`config.mk`:
```
export PLATFORM = ihp-sg13g2
export DESIGN_NAME = fifo_1_to_n
export DESIGN_NICKNAME = d
export VERILOG_FILES = /design/src/rtl/fifo_1_to_n_pkg.sv /design/src/rtl/fifo_1_to_n_lane_ram.sv /design/src/rtl/fifo_1_to_n.sv
export SDC_FILE = /design/constraint.sdc
export NUM_CORES = 2
export LEC_CHECK = 0
export ABC_AREA = 1
export BUFFER_PORTS_ARGS = -buffer_cell sg13g2_buf_1
export CAP_MARGIN = 30
export CELL_PAD_IN_SITES_DETAIL_PLACEMENT = 2
export CELL_PAD_IN_SITES_GLOBAL_PLACEMENT = 2
export CORE_ASPECT_RATIO = 1.5
export CORE_MARGIN = 20
export CORE_UTILIZATION = 35
export DETAILED_ROUTE_END_ITERATION = 7
export PLACE_DENSITY = 0.8
export SYNTH_ARGS = -nofsm -noshare
export SYNTH_HDL_FRONTEND = slang
export SYNTH_SLANG_ARGS = --single-unit
```
`constraint.sdc`:
```
create_clock -name i_clk -period 5.6 [get_ports i_clk]
set_input_delay 1.12 -clock i_clk [delete_from_list [all_inputs] [get_ports i_clk]]
set_output_delay 1.12 -clock i_clk [all_outputs]
set_load 0.05 [all_outputs]
```
`src/rtl/fifo_1_to_n_pkg.sv`:
```
// Shared helpers for fifo_1_to_n: capacity and count widths, lane offsets,
// and the debug counter record.
package fifo_1_to_n_pkg;

  localparam int DBG_W = 32;

  function automatic int cap_of(input int depth);
    return 1 << depth;
  endfunction

  function automatic int cnt_w(input int depth);
    return depth + 1;
  endfunction

  function automatic int lane_lo(input int k, input int lane_w);
    return k * lane_w;
  endfunction

  typedef struct packed {
    logic [DBG_W-1:0] trial;
    logic [DBG_W-1:0] count;
    logic [DBG_W-1:0] fail;
  } dbg_cnt_t;

endpackage

```
`src/rtl/fifo_1_to_n_lane_ram.sv`:
```
// One lane of FIFO storage: CAP x LANE_W, synchronous write, asynchronous read.
// Contents are deliberately not reset; the pointers define what is valid.
module fifo_1_to_n_lane_ram
  import fifo_1_to_n_pkg::*;
#(
  parameter int LANE_W = 8,
  parameter int DEPTH  = 5
) (
  input  logic              i_clk,
  input  logic              i_wr_en,
  input  logic [DEPTH-1:0]  i_wr_addr,
  input  logic [LANE_W-1:0] i_wr_data,
  input  logic [DEPTH-1:0]  i_rd_addr,
  output logic [LANE_W-1:0] o_rd_data
);

  localparam int CAP = cap_of(DEPTH);

  logic [LANE_W-1:0] mem [CAP];

  always_ff @(posedge i_clk) begin
    if (i_wr_en) mem[i_wr_addr] <= i_wr_data;
  end

  assign o_rd_data = mem[i_rd_addr];

endmodule

```
`src/rtl/fifo_1_to_n.sv`:
```
// Single-clock FIFO taking N*LANE_W-bit words and presenting them as N lanes
// with show-ahead read, occupancy flags/counts and optional debug counters.
module fifo_1_to_n
  import fifo_1_to_n_pkg::*;
#(
  parameter int N          = 8,
  parameter int LANE_W     = 8,
  parameter int DEPTH      = 5,
  parameter int PFULL_TH   = 8,
  parameter int PEMPTY_TH  = 8,
  parameter int DEBUG_MODE = 1
) (
  input  logic                    i_clk,
  input  logic                    i_rstn,
  input  logic                    i_wr_en,
  input  logic [N*LANE_W-1:0]     i_wr_data,
  output logic                    o_wr_full,
  output logic                    o_wr_afull,
  output logic                    o_wr_pfull,
  output logic [DEPTH:0]          o_wr_remain,
  input  logic                    i_rd_en,
  output logic [N*LANE_W-1:0]     o_rd_data,
  output logic                    o_rd_empty,
  output logic                    o_rd_aempty,
  output logic                    o_rd_pempty,
  output logic [DEPTH:0]          o_rd_depth,
  output logic [DBG_W-1:0]        o_wr_trial,
  output logic [DBG_W-1:0]        o_wr_count,
  output logic [DBG_W-1:0]        o_wr_fail,
  output logic [DBG_W-1:0]        o_rd_trial,
  output logic [DBG_W-1:0]        o_rd_count,
  output logic [DBG_W-1:0]        o_rd_fail
);

  localparam int WIDTH = N * LANE_W;
  localparam int CW    = cnt_w(DEPTH);
  localparam logic [CW-1:0] CAP_V = CW'(cap_of(DEPTH));

  logic [CW-1:0]    wr_ptr;
  logic [CW-1:0]    rd_ptr;
  logic [CW-1:0]    depth;
  logic [CW-1:0]    remain;
  logic             wr_acc;
  logic             rd_acc;
  logic [WIDTH-1:0] head_word;

  assign depth  = wr_ptr - rd_ptr;
  assign remain = CAP_V - depth;

  assign o_rd_depth  = depth;
  assign o_wr_remain = remain;
  assign o_wr_full   = (remain == '0);
  assign o_wr_afull  = (remain <= CW'(1));
  assign o_wr_pfull  = (32'(remain) <= 32'(PFULL_TH));
  assign o_rd_empty  = (depth == '0);
  assign o_rd_aempty = (depth <= CW'(1));
  assign o_rd_pempty = (32'(depth) <= 32'(PEMPTY_TH));

  assign wr_acc = i_wr_en & ~o_wr_full;
  assign rd_acc = i_rd_en & ~o_rd_empty;

  // Pointers carry one extra bit so full and empty are distinguishable.
  always_ff @(posedge i_clk or negedge i_rstn) begin
    if (!i_rstn) begin
      wr_ptr <= '0;
      rd_ptr <= '0;
    end else begin
      if (wr_acc) wr_ptr <= wr_ptr + CW'(1);
      if (rd_acc) rd_ptr <= rd_ptr + CW'(1);
    end
  end

  for (genvar k = 0; k < N; k++) begin : g_lane
    fifo_1_to_n_lane_ram #(
      .LANE_W (LANE_W),
      .DEPTH  (DEPTH)
    ) u_ram (
      .i_clk     (i_clk),
      .i_wr_en   (wr_acc),
      .i_wr_addr (wr_ptr[DEPTH-1:0]),
      .i_wr_data (i_wr_data[lane_lo(k, LANE_W) +: LANE_W]),
      .i_rd_addr (rd_ptr[DEPTH-1:0]),
      .o_rd_data (head_word[lane_lo(k, LANE_W) +: LANE_W])
    );
  end

  // Stale storage is masked so an empty FIFO always presents zero.
  assign o_rd_data = o_rd_empty ? '0 : head_word;

  dbg_cnt_t wr_dbg;
  dbg_cnt_t rd_dbg;

  if (DEBUG_MODE == 1) begin : g_dbg
    always_ff @(posedge i_clk or negedge i_rstn) begin
      if (!i_rstn) begin
        wr_dbg <= '0;
        rd_dbg <= '0;
      end else begin
        wr_dbg.trial <= wr_dbg.trial + DBG_W'(i_wr_en);
        wr_dbg.count <= wr_dbg.count + DBG_W'(wr_acc);
        wr_dbg.fail  <= wr_dbg.fail  + DBG_W'(i_wr_en & o_wr_full);
        rd_dbg.trial <= rd_dbg.trial + DBG_W'(i_rd_en);
        rd_dbg.count <= rd_dbg.count + DBG_W'(rd_acc);
        rd_dbg.fail  <= rd_dbg.fail  + DBG_W'(i_rd_en & o_rd_empty);
      end
    end
  end else begin : g_no_dbg
    assign wr_dbg = '0;
    assign rd_dbg = '0;
  end

  assign o_wr_trial = wr_dbg.trial;
  assign o_wr_count = wr_dbg.count;
  assign o_wr_fail  = wr_dbg.fail;
  assign o_rd_trial = rd_dbg.trial;
  assign o_rd_count = rd_dbg.count;
  assign o_rd_fail  = rd_dbg.fail;

endmodule

```
==> flow_metrics.tcl <==
set metrics [dict create \
    drive_gt1_share_pct 4.081 \
    syn_inst 11510 \
    hp-start "o_wr_trial[31]" \
    outcome "complete, but fails checks" \
    reg2reg_depth 24 \
    vias 89000 \
    min_path_cells 1 \
    grtUsageTotal_pct 11.07 \
    period_share_pct 85.48 \
    violations "max-fanout violations" \
    die-area_um2 601500 \
    seqCellArea_um2 110300 \
    crit_top_cell "buf_1" \
    yosysUniqueCellTypes 32 \
    pin_count 342 \
    whs_ns 0.2825 \
    slowest_delay_ns 0.38 \
    first_pass_iters 5 \
    worstReg2RegStart "rd_ptr[0]" \
    vias_per_cell 6.040 \
    seq_area_frac_synth_pct 58.38 \
    overflow 0 \
    die_h_um 940.0 \
    p_total_mw 67.82 \
    p_per_area_nw_per_um2 296.8 \
    cts_tree "built" \
    relSlewSlack_pct 59.10 \
    grt.busiest_layer "Metal2" \
    synth_flop_cell "dfrbpq_1" \
    dp_hpwl_um 403000 \
    wl_per_cell_um 36.27 \
    critical_path.max_fanout 8 \
    tightestPinTransition_ns 1.026 \
    layout_setup_ws_ns 0.8130 \
    die_w_um 640.0 \
    antenna_found_initial 15 \
    grt_pass1_wl_um 776000 \
    nets 14760 \
    cts.reportedPaths.clkPinSlew_ns 0.03 \
    drc_errors 0 \
    place.port_buffers 341 \
    slowest_stage "a221oi_1" \
    taps 0 \
    clock_latency_ns 0.46 \
    maxSlewViolCount 0 \
    hold_buffers 0 \
    avgSynthCellArea_um2 16.42 \
    finalClockSkew_ns 0.01378 \
    cap_violations 0 \
    rsz0062_at_grt "false" \
    drt_iter0_drc 4904 \
    metal4_usage_pct 0.3442 \
    clockRootBuffer "buf_16" \
    pre_cts_ws_ns 0.9924 \
    hold_class "flip-flop to flip-flop" \
    gp_congestion 0.4716 \
    grt_start_max_net_pins 9 \
    finalHoldViolCount 0 \
    core_area_um2 537100 \
    n_fill_cell 35270 \
    crit_type "flip-flop to output pin" \
    cpLargestDelayFamily "buffers and inverters" \
    crit_path_cell_trace "buf_1 > buf_1 > buf_1 > buf_1 > buf_1 > buf_1 > buf_1 > buf_1 > o21ai_1 > a21oi_1 > a221oi_1 > o21ai_1 > nand2b_1 > a221oi_1 > buf_8" \
    min_to "o_wr_trial[31]" \
    start_util_pct 35.19 \
    fmax_mhz 208.9 \
    syn2layout_area_growth_pct 20.92 \
    synthesis.area_um2 189000 \
    required_ns 4.48 \
    cts_sinks 2252 \
    vdd_ir_drop_max_v 0.008717 \
    cp-start-kind "flip-flop" \
    drv_fanout 2 \
    cts-resized-gates 0 \
    antenna_left 0 \
    cts_made_buffers 355 \
    use_metal2_pct 29.12 \
    yosys_register_bits 2252 \
    timing.rr.end "o_rd_count[31]" \
    crit_path_end_kind "output pin" \
    rows 237 \
    p_leak_nw 20170 \
    reg2reg_setup_slack_ns 0.98 \
    crit_buf_inv 9 \
    grt_pass1_vias 93770 \
    fin_util_pct 42.55 \
    cts_max_path_buffers 4 \
    multi_input_area_um2 69330 \
    fin_tns_setup_ns 0 \
    setup_viol 0 \
    drt_wl_total_um 534400 \
    arrival_ns 3.67 \
    min_period_ns 4.787 \
    metal3_usage_pct 15.98 \
    htree_levels 6 \
    yosysWarnings 1 \
    post-cts-setup-buffers 0 \
]
layout by cell type (no fill, tap or decap), types with 73 or more instances in the layout:
master and count:
buf_1 1772, buf_16 393, o21ai_1 2091, xnor2_1 93, a21oi_1 445, dfrbpq_1 2252
nand3_1 1239, nor2_1 152, nand2_1 2468, inv_1 158, nand2b_1 984, a22oi_1 205
tiehi 2048, xor2_1 73
kinds of logic (layout without fill, tap and decap cells):
| logic type | after synthesis | in the layout | synth area share [%] |
|---|---|---|---|
| mux | 10 | 10 | 0.09601 |
| other cells | 1 | 2055 | 0.003841 |
| simple gates | 5012 | 5012 | 21.74 |
| xor+xnor | 166 | 166 | 1.275 |
| flops | 2252 | 2252 | 58.38 |
| compound gates | 2771 | 2771 | 13.57 |
| buf+inv | 1298 | 2469 | 4.930 |
through the flow:
stage,area (um^2),instances
after floorplan,203800,13560
after global placement,210600,14330
after global routing,228500,14730
final,228500,14740
after detailed placement,210600,14330
after CTS,228500,14730
sequential cells by signal, summed over array words and instances (netlist names):
signal / flops
rd_ptr: 6
wr_ptr: 6
o_wr_fail: 32
o_rd_fail: 32
g_lane.u_ram.mem: 2048
o_rd_count: 32
o_rd_trial: 32
o_wr_count: 32
o_wr_trial: 32
synthesized netlist by cell type (8+ instances only):
cell type | count | share of area (%)
a21o_1 | 10 | 0.067
a21oi_1 | 445 | 2.1
a221oi_1 | 20 | 0.15
a22oi_1 | 205 | 1.2
and2_1 | 8 | 0.038
buf_1 | 1104 | 4.2
buf_2 | 20 | 0.096
dfrbpq_1 | 2252 | 58
inv_1 | 158 | 0.46
mux2_1 | 10 | 0.096
nand2_1 | 2468 | 9.5
nand2_2 | 11 | 0.063
nand2b_1 | 984 | 4.7
nand3_1 | 1239 | 5.9
nand3b_1 | 12 | 0.081
nand4_1 | 19 | 0.11
nor2_1 | 152 | 0.58
nor2b_1 | 44 | 0.21
nor2b_2 | 22 | 0.15
nor3_1 | 17 | 0.082
nor3_2 | 23 | 0.20
o21ai_1 | 2091 | 10
xnor2_1 | 93 | 0.71
xor2_1 | 73 | 0.56
how the worst max path moves through the flow:
stage / depth (start not counted) / start / slack (ns) / endpoint
after floorplan: 33 / i_rd_en / 1.48 / o_rd_trial[31]
after global placement: 33 / i_rd_en / 0.99 / o_rd_trial[31]
after detailed placement: 33 / i_wr_en / 0.99 / o_wr_trial[31]
after CTS: 16 / rd_ptr[0] / 0.52 / o_rd_data[35]
after global routing: 16 / rd_ptr[0] / 0.27 / o_rd_data[35]
final: 15 / rd_ptr[0] / 0.81 / o_rd_data[28]
power breakdown:
group | switching [mW] | internal [mW] | total (mW)
registers | 2.31 | 30.9 | 33.2
clock network | 5.32 | 10.2 | 15.5
logic | 12.3 | 6.80 | 19.1
layout make-up:
type                    instances  share of cell area (%)
diodes                          7                 0.01667
tie cells                    2048                   6.504
clock inverters                 1                0.004764
multi-input cells            7959                   30.34
repair buffers               1912                   6.653
inverters                     163                  0.4018
clock buffers                 393                   7.801
flip-flops and latches       2252                   48.28
per-layer routing:
metal | wire, um | up-vias | share of wire [%]
Metal2 | 306900 | 42790 | 57
Metal1 | - | 44730 | -
Metal5 | 197 | - | 0.037
Metal4 | 15950 | 24 | 3.0
Metal3 | 211300 | 1455 | 40
worst reg2reg max path, stage by stage (launching register included):
cell and delay, ns:
dfrbpq_1 0.21, inv_2 0.14, nor2_2 0.08, o21ai_1 0.20, xor2_1 0.34, inv_2 0.07
nand2_2 0.05, inv_2 0.04, nand2_1 0.06, nor2_2 0.09, nand2_2 0.10, nand4_1 0.23
nor3_2 0.29, nand4_1 0.37, nor3_2 0.23, nand4_1 0.27, nor3_2 0.24, nand4_1 0.30
nor3_2 0.19, nand3_1 0.23, nor3_2 0.20, nand3_1 0.26, nor3_2 0.17, nand3_1 0.10
nand2_1 0.05
(Power assumes the default switching activity.)
